File: src/rtl/pipelined_muldiv_alu_pkg.sv
// Shared opcode constants, FSM encoding and iterative-engine op kinds for pipelined_muldiv_alu.
// ALU_DIV_EN (when defined) makes DIV/REM real operations instead of undefined opcodes.
package pipelined_muldiv_alu_pkg;

  localparam logic [3:0] ALU_ADD = 4'd0;
  localparam logic [3:0] ALU_SUB = 4'd1;
  localparam logic [3:0] ALU_CEQ = 4'd2;
  localparam logic [3:0] ALU_CLT = 4'd3;
  localparam logic [3:0] ALU_CLE = 4'd4;
  localparam logic [3:0] ALU_AND = 4'd5;
  localparam logic [3:0] ALU_ORR = 4'd6;
  localparam logic [3:0] ALU_XOR = 4'd7;
  localparam logic [3:0] ALU_SHL = 4'd8;
  localparam logic [3:0] ALU_SHR = 4'd9;
  localparam logic [3:0] ALU_SRA = 4'd10;
  localparam logic [3:0] ALU_MUL = 4'd11;
  localparam logic [3:0] ALU_DIV = 4'd12;
  localparam logic [3:0] ALU_REM = 4'd13;

  typedef enum logic [1:0] {
    ST_IDLE = 2'd0,
    ST_BUSY = 2'd1,
    ST_DONE = 2'd2
  } alu_state_t;

  typedef enum logic [1:0] {
    ENG_MUL = 2'd0,
    ENG_DIV = 2'd1,
    ENG_REM = 2'd2
  } eng_op_t;

  function automatic logic is_iterative(input logic [3:0] op);
`ifdef ALU_DIV_EN
    return (op == ALU_MUL) || (op == ALU_DIV) || (op == ALU_REM);
`else
    return (op == ALU_MUL);
`endif
  endfunction

endpackage

File: src/rtl/pipelined_muldiv_alu_engine.sv
// Iterative MUL (shift-add) and, with ALU_DIV_EN, restoring DIV/REM: one bit per cycle.
// start loads operands; done pulses in the cycle of the final iteration with result valid.
module alu_iterative_engine
  import pipelined_muldiv_alu_pkg::*;
#(
  parameter int WIDTH = 32
) (
  input  logic             clk,
  input  logic             rst,
  input  logic             start,
  input  eng_op_t          op,
  input  logic [WIDTH-1:0] x,
  input  logic [WIDTH-1:0] y,
  output logic             done,
  output logic [WIDTH-1:0] result
);

  localparam int CNT_W = $clog2(WIDTH) + 1;

  logic             busy_reg;
  logic [CNT_W-1:0] count_reg;
  eng_op_t          op_reg;
  // acc: product / partial remainder; a: multiplicand / divisor; b: multiplier / dividend-quotient
  logic [WIDTH-1:0] acc_reg, a_reg, b_reg;
  logic [WIDTH-1:0] acc_next, a_next, b_next;

`ifdef ALU_DIV_EN
  logic [WIDTH:0]   rem_shift;
  logic             take;
`endif

  always_comb begin
    acc_next = b_reg[0] ? (acc_reg + a_reg) : acc_reg;
    a_next   = a_reg << 1;
    b_next   = b_reg >> 1;
`ifdef ALU_DIV_EN
    rem_shift = {acc_reg, b_reg[WIDTH-1]};
    // A zero divisor always "fits", giving all-ones quotient and remainder = dividend.
    take      = (rem_shift >= {1'b0, a_reg});
    if (op_reg != ENG_MUL) begin
      a_next   = a_reg;
      b_next   = {b_reg[WIDTH-2:0], take};
      acc_next = take ? WIDTH'(rem_shift - {1'b0, a_reg}) : rem_shift[WIDTH-1:0];
    end
`endif
  end

  assign done   = busy_reg && (count_reg == CNT_W'(WIDTH - 1));
  assign result = (op_reg == ENG_DIV) ? b_next : acc_next;

  always_ff @(posedge clk or posedge rst) begin
    if (rst) begin
      busy_reg  <= 1'b0;
      count_reg <= '0;
      op_reg    <= ENG_MUL;
      acc_reg   <= '0;
      a_reg     <= '0;
      b_reg     <= '0;
    end else if (start) begin
      busy_reg  <= 1'b1;
      count_reg <= '0;
      op_reg    <= op;
      acc_reg   <= '0;
      a_reg     <= (op == ENG_MUL) ? x : y;
      b_reg     <= (op == ENG_MUL) ? y : x;
    end else if (busy_reg) begin
      acc_reg   <= acc_next;
      a_reg     <= a_next;
      b_reg     <= b_next;
      count_reg <= count_reg + CNT_W'(1);
      if (done) busy_reg <= 1'b0;
    end
  end

endmodule

File: src/rtl/pipelined_muldiv_alu.sv
// Execute-stage ALU with valid/ready handshake: 1-cycle ops here, MUL/DIV/REM in the engine.
// Define ALU_DIV_EN to build DIV/REM; otherwise they report Illegal like undefined opcodes.
module pipelined_muldiv_alu
  import pipelined_muldiv_alu_pkg::*;
#(
  parameter int WIDTH = 32
) (
  input  logic             clk,
  input  logic             rst,
  input  logic             in_valid,
  output logic             in_ready,
  input  logic [3:0]       op_code,
  input  logic [WIDTH-1:0] x,
  input  logic [WIDTH-1:0] y,
  output logic             out_valid,
  input  logic             out_ready,
  output logic [WIDTH-1:0] z,
  output logic             illegal
);

  localparam int SHAMT_W = $clog2(WIDTH);

  alu_state_t         state_reg, state_next;
  logic               accept, start, eng_done;
  logic [WIDTH-1:0]   eng_result;
  eng_op_t            eng_op;
  logic [WIDTH-1:0]   quick_z;
  logic               quick_illegal;
  logic [SHAMT_W-1:0] shamt;
  logic [WIDTH-1:0]   z_reg;
  logic               illegal_reg;

  always_comb begin
    quick_z       = '0;
    quick_illegal = 1'b0;
    shamt         = y[SHAMT_W-1:0];
    case (op_code)
      ALU_ADD: quick_z = x + y;
      ALU_SUB: quick_z = x - y;
      ALU_CEQ: quick_z = WIDTH'(x == y);
      ALU_CLT: quick_z = WIDTH'(x < y);
      ALU_CLE: quick_z = WIDTH'(x <= y);
      ALU_AND: quick_z = x & y;
      ALU_ORR: quick_z = x | y;
      ALU_XOR: quick_z = x ^ y;
      ALU_SHL: quick_z = x << shamt;
      ALU_SHR: quick_z = x >> shamt;
      ALU_SRA: quick_z = $unsigned($signed(x) >>> shamt);
      ALU_MUL: quick_z = '0;
`ifdef ALU_DIV_EN
      ALU_DIV, ALU_REM: quick_z = '0;
`endif
      default: quick_illegal = 1'b1;
    endcase
  end

  always_comb begin
    eng_op = ENG_MUL;
    if (op_code == ALU_DIV) eng_op = ENG_DIV;
    else if (op_code == ALU_REM) eng_op = ENG_REM;
  end

  // Handshake FSM: a result being consumed frees the slot for a new op in the same cycle.
  always_ff @(posedge clk or posedge rst) begin
    if (rst) state_reg <= ST_IDLE;
    else     state_reg <= state_next;
  end

  always_comb begin
    state_next = state_reg;
    in_ready   = (state_reg == ST_IDLE) || ((state_reg == ST_DONE) && out_ready);
    accept     = in_valid && in_ready;
    start      = accept && is_iterative(op_code);
    case (state_reg)
      ST_IDLE: if (accept) state_next = start ? ST_BUSY : ST_DONE;
      ST_BUSY: if (eng_done) state_next = ST_DONE;
      ST_DONE: begin
        if (accept)         state_next = start ? ST_BUSY : ST_DONE;
        else if (out_ready) state_next = ST_IDLE;
      end
      default: state_next = ST_IDLE;
    endcase
  end

  always_ff @(posedge clk or posedge rst) begin
    if (rst) begin
      z_reg       <= '0;
      illegal_reg <= 1'b0;
    end else if (accept) begin
      z_reg       <= quick_z;
      illegal_reg <= quick_illegal;
    end else if (eng_done) begin
      z_reg       <= eng_result;
    end
  end

  alu_iterative_engine #(.WIDTH(WIDTH)) u_engine (
    .clk    (clk),
    .rst    (rst),
    .start  (start),
    .op     (eng_op),
    .x      (x),
    .y      (y),
    .done   (eng_done),
    .result (eng_result)
  );

  assign out_valid = (state_reg == ST_DONE);
  assign z         = z_reg;
  assign illegal   = illegal_reg;

endmodule

File: config.mk
export PLATFORM = ihp-sg13g2
export DESIGN_NAME = pipelined_muldiv_alu
export DESIGN_NICKNAME = d
export VERILOG_FILES = /design/src/rtl/pipelined_muldiv_alu_pkg.sv /design/src/rtl/pipelined_muldiv_alu_engine.sv /design/src/rtl/pipelined_muldiv_alu.sv
export SDC_FILE = /design/constraint.sdc
export NUM_CORES = 1
export LEC_CHECK = 0
export ABC_CLOCK_PERIOD_IN_PS = 3000
export BUFFER_PORTS_ARGS = -buffer_cell sg13g2_buf_1
export CORE_UTILIZATION = 45
export CTS_CLUSTER_SIZE = 8
export DETAILED_ROUTE_END_ITERATION = 10
export SETUP_SLACK_MARGIN = 0.3
export SYNTH_ARGS = -nofsm -noshare
export SYNTH_HDL_FRONTEND = slang
export SYNTH_SLANG_ARGS = --single-unit
File: constraint.sdc
create_clock -name clk -period 3 [get_ports clk]
set_input_delay 0.15 -clock clk [delete_from_list [all_inputs] [get_ports clk]]
set_output_delay 0.15 -clock clk [all_outputs]
set_load 0.05 [all_outputs]
==> flow_metrics.tcl, run 1 <==
set metrics [dict create \
    status "complete, but fails checks" \
    violations "fanout limit" \
    critPathRequiredTime_ps 3250 \
    io_pins 107 \
    start_util_pct 45.72 \
    die_height_um 291.6 \
    clockPowerShare_pct 20.5 \
    fin_cells 2703 \
    drive_gt1_share_pct 3.589 \
    via_count 18790 \
    taps 0 \
    synthDominantCellAreaShare_pct 23.15 \
    tightest_slew_ps 548.1 \
    path_class "register to register" \
    cp_slowest_stage_delay_ps 280 \
    grt_pass1_vias 17110 \
    drtAntennaViolNets 0 \
    synth_area_um2 29620 \
    path_delay_family "compound AO/OA/AOI/OAI gates" \
    dr.pass1.iters 5 \
    power_switching_uw 4099 \
    rsz0062_at_grt "true" \
    core_um2 64790 \
    hold_class "input pin to register" \
    syn_inst 2539 \
    place_hpwl_um 69760 \
    track_usage_pct 12.54 \
    via_per_inst 6.952 \
    die-area_um2 85020 \
    antenna-diode-count 0 \
    grt_max_degree 17 \
    drt_iter0_markers 1581 \
    grt_pass1_wl_um 123700 \
    yosysSeqAreaShare_pct 23.15 \
    fin_nets 2765 \
    p_total_uw 11200 \
    synthTopCellsByArea "dfrbpq_1, a21oi_1, o21ai_1, nor2_1, mux2_1" \
    cp_data_arrival_time_ps 3020 \
    combinationalPowerShare_pct 43.3 \
    crit_chain "nand2_1 > nand3_1 > nor4_2 > a21oi_2 > a22oi_1 > a21o_2 > a21o_1 > a22oi_1 > or4_1 > a221oi_1 > nor4_2 > buf_1 > and3_1 > or3_1 > xnor2_1 > o21ai_1 > o21ai_1" \
    setup_viol 0 \
    startpoint_type "register" \
    hold_viol 0 \
    place_inst 2606 \
    cts.path.max_buffers 3 \
    grt_overflow 0 \
    worst_skew_pair.late_latency_ps 380 \
    cp_slowest_cell "or4_1" \
    ys_seq_elements 140 \
    period_minus_slack_ps 2769 \
    drv_fanout 1 \
    die-width_um 291.6 \
    ys_warn_count 1 \
    peakVddDrop_mv 8.340 \
    cts_sinks 140 \
    total_leakage_power_uw 2.200 \
    area_growth_pct 7.154 \
    report.final.slew_viol_count 0 \
    cts-root-buf "buf_8" \
    finalCritPeriodShare_pct 92.31 \
    cts_max_level 5 \
    avgSynthCellArea_um2 11.67 \
    fin_worst_skew_ps 11.19 \
    fmax_ghz 0.3611 \
    cts_tree "done" \
    relSlewSlack_pct 78.14 \
    grt_antenna_before_repair 0 \
    synth_ff_type "dfrbpq_1" \
    route.detailed.drc 0 \
    tns_ps 0 \
    gp_congestion 0.5665 \
    power.internal_uw 7094 \
    pwr_density_cell_nw_per_um2 352.7 \
    fp-row-count 67 \
    crit_buf_inv 1 \
    swShare_pct 36.62 \
    path_clk_slew_ps 30 \
    crit_path_end_kind "register" \
    wire_per_inst_um 31.06 \
    port_buffers 106 \
    wl_um 83970 \
    cap_violations 0 \
    path_max_fanout 6 \
    seq_power_share_pct 36.2 \
    syn_nets 2611 \
    cts_made_buffers 49 \
    ys_types 36 \
    yosysTopAreaCell "dfrbpq_1" \
]
## per-layer routing
layer / vias to the layer above / global-route usage [%] / routed length (µm)
Metal5: - / 0 / 186
Metal2: 8733 / 31.16 / 39710
Metal1: 9047 / - / -
Metal4: 24 / 0.5436 / 7029
Metal3: 988 / 19.62 / 37040
## cell type report
class | instances | area, µm²
fill | 4022 | 33050
multi-input combinational | 2005 | 19730
sequential | 140 | 6884
timing repair buffer | 422 | 3146
clock buffer | 49 | 1504
inverter | 75 | 411.9
clock inverter | 12 | 65.32
## worst register-to-register path: stages (launching register included)
cell and delay, ps:
dfrbpq_2 190, nand2_1 60, nand3_1 150, nor4_2 220, a21oi_2 130, a22oi_1 240, a21o_2 190, a21o_1 130
a22oi_1 80, or4_1 280, a221oi_1 230, nor4_2 120, buf_1 90, and3_1 90, or3_1 150, xnor2_1 100
o21ai_1 110, o21ai_1 80
## cells by family after synthesis
kind of cell              count (synthesis)  synth area share, %
and+or+nand+nor                        1028                28.93
AOI/OAI and AO/OA                       729                24.07
buffers and inverters                   394                10.28
xor gates and xnor gates                143                7.007
DFF                                     140                23.15
muxes                                   105                6.566
## worst paths after layout
check                                          from  depth (start not counted)  slack, ps              endpoint
worst min register to register   u_engine.op_reg[0]                          1        290    u_engine.op_reg[0]
worst min-delay path                     op_code[3]                          3         40               illegal
min in group asynchronous                       rst                          3        230  u_engine.acc_reg[29]
worst max register to register  u_engine.acc_reg[9]                         17        230                 z[30]
worst max-delay path            u_engine.acc_reg[9]                         17        230                 z[30]
max in group asynchronous                       rst                          6       2040    u_engine.b_reg[11]
## cells in the final DEF, fill, tap and decap left out, types with 85 or more instances in the layout
master / instances
inv_1: 85
o21ai_1: 290
nor3_1: 129
nand2b_1: 107
a21oi_1: 295
buf_1: 404
dfrbpq_1: 126
nand2_1: 233
mux2_1: 103
nor2_1: 329
## synthesized netlist by cell type, types with 74 or more instances
cell and instances:
mux2_1 103, xnor2_1 82, nor3_1 129, nand2_1 235
o21ai_1 290, inv_1 74, nand2b_1 107, nor2_1 330
buf_1 247, dfrbpq_1 140, a21oi_1 295
## timing repair
action | CTS | global route
setup buffers | 10 | 23
endpoints found under the hold margin | 3 | 0
setup endpoints to repair | 9 | 12
pin swaps | 11 | 20
resized for setup | 3 | 16
hold buffers | 3 | 0
## power by group through the flow
stage | clock network, µW | logic [µW] | registers (µW)
after global placement | 0 | 4500 | 4010
after CTS | 2300 | 4660 | 4030
final | 2300 | 4850 | 4050
after global routing | 2400 | 5310 | 4110
after floorplan | 0 | 3860 | 3870
after detailed placement | 0 | 4570 | 4030
## stage by stage
step	util (%)	worst slack, ps	instance area [µm²]	hold slack, ps
2_1_floorplan	-	579.6	29630	262.8
3_3_place_gp	46.03	166.3	29820	273.8
3_5_place_dp	46.03	110.3	29820	276.6
4_1_cts	48.65	307.3	31520	12.62
5_1_grt	48.99	87.25	31740	28.08
6_report	48.99	230.6	31740	38.99
No activity file was read; power rests on OpenSTA's default activity.
==> run 2: changes to the inputs <==
Settings changed: CAP_MARGIN set to 15, REMOVE_ABC_BUFFERS set to 1.
==> run 2 against run 1 <==
Net effect:
- the run still ends with fanout limit unresolved
- sequential share of layout area shrank 0.062 points
- routed wire length up 3.4%
- combinational power increased by 2%
- critical endpoint unchanged
- flip-flop and latch count unchanged
- die area unchanged
- clock power barely moved
- fmax increased by 0.62%
==> flow_metrics.tcl, run 2 (synthesized netlist as in run 1, its figures left out) <==
set metrics [dict create \
    status "complete, but fails checks" \
    violations "fanout limit" \
    grt_pass1_vias 17830 \
    crit_path_end_kind "register" \
    grt_overflow 0 \
    core_um2 64790 \
    rsz0062_at_grt "true" \
    wl_um 86850 \
    cp_data_arrival_time_ps 3010 \
    pwr_density_cell_nw_per_um2 354.7 \
    relSlewSlack_pct 73.60 \
    grt_max_degree 17 \
    area_growth_pct 7.601 \
    dr.pass1.iters 5 \
    clockPowerShare_pct 20.5 \
    hold_viol 0 \
    power.internal_uw 7125 \
    cts.path.max_buffers 3 \
    route.detailed.drc 0 \
    antenna-diode-count 0 \
    gp_congestion 0.5695 \
    via_per_inst 7.024 \
    cts_sinks 140 \
    total_leakage_power_uw 2.186 \
    worst_skew_pair.late_latency_ps 380 \
    combinationalPowerShare_pct 43.8 \
    multi_input_area_um2 19780 \
    path_max_fanout 6 \
    finalCritPeriodShare_pct 91.74 \
    p_total_uw 11310 \
    seq_area_um2 6893 \
    nFillCells 4040 \
    crit_start "u_engine.a_reg[15]" \
    cts_max_level 5 \
    reg2reg_from "u_engine.a_reg[15]" \
    via_count 19060 \
    design_area_um2 31880 \
    port_buffers 106 \
    wire_per_inst_um 32.00 \
    fin_worst_skew_ps 11.62 \
    io_pins 107 \
    worstHoldStart "y[24]" \
    dpl_cell_area_um2 29870 \
    taps 0 \
    setup_viol 0 \
    drive_gt1_share_pct 4.495 \
    path_class "register to register" \
    r2r_setup_slack_ps 250 \
    mostFrequentLayoutCell "buf_1" \
    min_path_cells 3 \
    grt_antenna_before_repair 0 \
    fin_nets 2776 \
    cts_tree "done" \
    start_util_pct 45.72 \
    path_clk_slew_ps 30 \
    drt_iter0_markers 1741 \
    die-area_um2 85020 \
    die_height_um 291.6 \
    peakVddDrop_mv 11.00 \
    seq_power_share_pct 35.7 \
    place_ws_ps 147.7 \
    setup_slack_ps 247.8 \
    r2r-end "z[30]" \
    fmax_ghz 0.3633 \
    critPathRequiredTime_ps 3260 \
    cap_violations 0 \
    drv_fanout 1 \
    place_hpwl_um 71570 \
    startpoint_type "register" \
    track_usage_pct 13.11 \
    hold_class "input pin to register" \
    swShare_pct 36.96 \
    grt_pass1_wl_um 128300 \
    report.final.slew_viol_count 0 \
    period_minus_slack_ps 2752 \
    mostFrequentLayoutCells "buf_1, nor2_1, a21oi_1" \
    cts-root-buf "buf_8" \
    power_switching_uw 4179 \
    min_to "u_engine.b_reg[24]" \
    drtAntennaViolNets 0 \
    cts_made_buffers 49 \
    fp-row-count 67 \
    ff2ff_path_depth 19 \
    tns_ps 0 \
    tightest_slew_ps 661.8 \
    fin_util_pct 49.19 \
    die-width_um 291.6 \
]
## run 2: changes by cell type in the layout (fill, tap and decap cells not counted), moves of 2 or more
cell      previous run  this run
a21oi_1            295       292
a21oi_2              3         6
buf_2               13        25
dfrbpq_1           126       121
nor3_1             129       127
dfrbpq_2            14        19
buf_4                0         2
nor3_2               2         4
buf_8               35        33
## run 2: through the flow
stage               hold WS [ps]  std cells
floorplan                  262.8       2220
global placement           271.6       2611
detailed placement         276.0       2611
CTS                        5.385       2697
global route               13.17       2714
finish                     36.92       2714
## run 2: worst max-delay path by stage
| stage | to | depth (start not counted) |
|---|---|---|
| 4_1_cts | z[30] | 17 |
| 3_5_place_dp | z[31] | 16 |
| 5_1_grt | z[30] | 22 |
| 2_1_floorplan | u_engine.a_reg[10] | 6 |
| 3_3_place_gp | z[31] | 16 |
| 6_report | z[30] | 19 |
## run 2: power groups by stage
stage               clock network, µW  registers [µW]  logic, µW
floorplan                           0            4200       3120
global route                     2420            4090       5410
global placement                    0            4010       4490
detailed placement                  0            4030       4590
CTS                              2320            4010       4740
finish                           2320            4030       4950
## run 2: cell type report
class / instances / area share [%]
clock inverters: 12 / 0.2049
clock buffers: 49 / 4.719
flip-flops and latches: 140 / 21.62
multi-input cells: 2005 / 62.06
repair buffers: 433 / 10.10
inverters: 75 / 1.292
## run 2: per-layer routing
layer | track usage, % | vias up | routed length [µm]
Metal1 | - | 9068 | -
Metal2 | 30.54 | 8821 | 38220
Metal3 | 21.55 | 1134 | 39980
Metal4 | 1.218 | 40 | 8297
Metal5 | 0.06892 | - | 355
## run 2: what timing repair did
item | in CTS | in global routing
setup endpoints to repair | 7 | 13
hold buffers | 2 | 0
gates resized for setup | 21 | 11
setup buffers | 23 | 17
cloned | 0 | 0
pin swaps | 24 | 32
endpoints found under the hold margin | 2 | 0
## run 2: critical path, cell delays in order, from the launching register on
cell and delay, ps:
dfrbpq_2 210, a22oi_1 130, nor3_2 70, or2_1 130
a221oi_1 230, buf_2 140, nor2b_2 120, a21o_2 140
a21o_1 140, a22oi_1 80, or4_1 250, a221oi_1 210
nor4_2 90, buf_2 110, buf_1 80, and3_1 80
or3_1 140, xnor2_1 130, o21ai_1 110, o21ai_1 60
==> run 3: changes to the inputs <==
Settings changed: CORE_UTILIZATION 45 to 61, PLACE_DENSITY set to 0.8.
==> run 3 against run 2 <==
Net effect:
- the flow still finishes with violations (fanout limit)
- fmax fell by 3.4%
- via count rose by 2.4%
- total power rose by 0.52%
- largest power group unchanged
==> flow_metrics.tcl, run 3 (synthesized netlist as in run 1, its figures left out) <==
set metrics [dict create \
    taps 0 \
    startpoint_type "register" \
    fin_nets 2783 \
    mostFrequentLayoutCells "buf_1, nor2_1, a21oi_1" \
    setup_viol 0 \
    io_pins 107 \
    grt_antenna_before_repair 0 \
    peakVddDrop_mv 10.04 \
    design_area_um2 31890 \
    core_um2 47370 \
    swShare_pct 37.25 \
    rsz0062_at_grt "true" \
    fin_worst_skew_ps 30.90 \
    cts_sinks 140 \
    dpl_cell_area_um2 29820 \
    critPathRequiredTime_ps 3260 \
    finalCritPeriodShare_pct 95.00 \
    drt_iter0_markers 2080 \
    via_count 19520 \
    mostFrequentLayoutCell "buf_1" \
    fin_cells 2721 \
    cts.path.max_buffers 3 \
    track_usage_pct 16.34 \
    grt_max_degree 17 \
    area_growth_pct 7.662 \
    clockPowerShare_pct 20.4 \
    die-width_um 255.4 \
    grt_overflow 0 \
    via_per_inst 7.173 \
    die-area_um2 65210 \
    path_class "register to register" \
    worst_skew_pair.late_latency_ps 390 \
    start_util_pct 62.54 \
    grt_pass1_vias 17810 \
    dr.pass1.iters 5 \
    hold_viol 0 \
    path_max_fanout 6 \
    relSlewSlack_pct 73.59 \
    place_hpwl_um 66720 \
    cts-root-buf "buf_8" \
    violations "fanout limit" \
    gp_congestion 0.6785 \
    total_leakage_power_uw 1.136 \
    drtAntennaViolNets 0 \
    tightest_slew_ps 662.2 \
    status "complete, but fails checks" \
    antenna-diode-count 0 \
    drv_fanout 1 \
    report.final.slew_viol_count 0 \
    cp_data_arrival_time_ps 3110 \
    cp_slowest_cell "dfrbpq_2" \
    cts_max_level 5 \
    cap_violations 0 \
    power.internal_uw 7131 \
    cts_tree "done" \
    combinationalPowerShare_pct 43.7 \
    wl_um 83710 \
    die_height_um 255.4 \
    path_clk_slew_ps 30 \
    fmax_ghz 0.3509 \
    port_buffers 106 \
    route.detailed.drc 0 \
    hold_class "input pin to register" \
    cts_made_buffers 49 \
    seq_power_share_pct 35.9 \
    pwr_density_cell_nw_per_um2 356.3 \
    crit_chain "xor2_1 > buf_1 > buf_1 > nand4_1 > a22oi_1 > a21o_1 > a22oi_1 > a21o_2 > a21o_1 > a22oi_1 > or4_1 > a221oi_1 > nor4_2 > buf_2 > a21oi_2 > o21ai_1 > xnor2_1 > buf_1 > o21ai_1 > a21oi_1" \
    crit_path_end_kind "register" \
    fp-row-count 57 \
    period_minus_slack_ps 2850 \
    wire_per_inst_um 30.76 \
    place_inst 2609 \
    cp_slowest_stage_delay_ps 210 \
    drive_gt1_share_pct 3.712 \
    grt_pass1_wl_um 124400 \
    power_switching_uw 4233 \
]
run 3: changes by cell type in the layout (fill, tap and decap cells not counted), sizes merged:
cell         delta
dlygate4sd3     +4
buf             +3
run 3: path summary, 6_finish.rpt:
check                                          start                    to  slack, ps  depth (start not counted)
worst min register to register    u_engine.op_reg[1]    u_engine.op_reg[1]        290                          1
min in group asynchronous                        rst   u_engine.acc_reg[7]        170                          2
worst max register to register  u_engine.acc_reg[12]  u_engine.acc_reg[31]        150                         20
max in group asynchronous                        rst    u_engine.a_reg[26]       1990                          5
worst min-delay path                           y[18]    u_engine.b_reg[18]         70                          3
worst max-delay path            u_engine.acc_reg[12]  u_engine.acc_reg[31]        150                         20
run 3: area by class of cell:
| class | instances | area (µm²) |
|---|---|---|
| Multi-Input combinational cell | 2005 | 19750 |
| Fill cell | 2485 | 15470 |
| Sequential cell | 140 | 6898 |
| Timing Repair Buffer | 440 | 3270 |
| Clock buffer | 49 | 1504 |
| Inverter | 75 | 410.1 |
| Clock inverter | 12 | 65.32 |
run 3: per-layer routing:
metal / part of all wire, % / track usage, % / wire length [µm]
Metal5: 0.71 / 0.09031 / 597
Metal4: 12 / 2.138 / 9890
Metal3: 46 / 26.71 / 38120
Metal2: 42 / 37.64 / 35100
run 3: power by group through the flow:
stage                     registers (µW)  clock network (µW)  logic, µW
after floorplan                     4200                   0       3120
after global placement              4010                   0       4350
after detailed placement            4040                   0       4500
after CTS                           4030                2310       4620
after global routing                4130                2410       5400
final                               4080                2320       4970
run 3: what timing repair did:
action / 4_1_cts / 5_1_grt
setup buffers: 11 / 34
hold buffers: 6 / 0
endpoints found under the hold margin: 4 / 0
resized for setup: 1 / 28
endpoints found under the setup margin: 7 / 11
pin swaps: 12 / 31
run 3: per-stage QoR:
| stage | hold WS, ps | power [µW] | TNS [ps] | utilization, % | worst slack [ps] |
|---|---|---|---|---|---|
| 5_1_grt | 10.55 | 11940 | 0 | 67.33 | 62.88 |
| 3_3_place_gp | 271.9 | 8357 | 0 | 62.95 | 248.0 |
| 4_1_cts | 28.69 | 10960 | 0 | 66.65 | 302.0 |
| 2_1_floorplan | 262.8 | 7322 | -135050 | - | -1936 |
| 6_report | 66.11 | 11370 | 0 | 67.33 | 150.0 |
| 3_5_place_dp | 277.1 | 8543 | 0 | 62.95 | 70.01 |
run 3: worst max-delay path: cells and delay by family, from the launching register on:
kind / cells / cell delay [ps]
flip-flops: 1 / 210
AND/OR/NAND/NOR: 3 / 440
AO/OA/AOI/OAI: 11 / 1290
buffers and inverters: 4 / 440
XOR/XNOR: 2 / 340
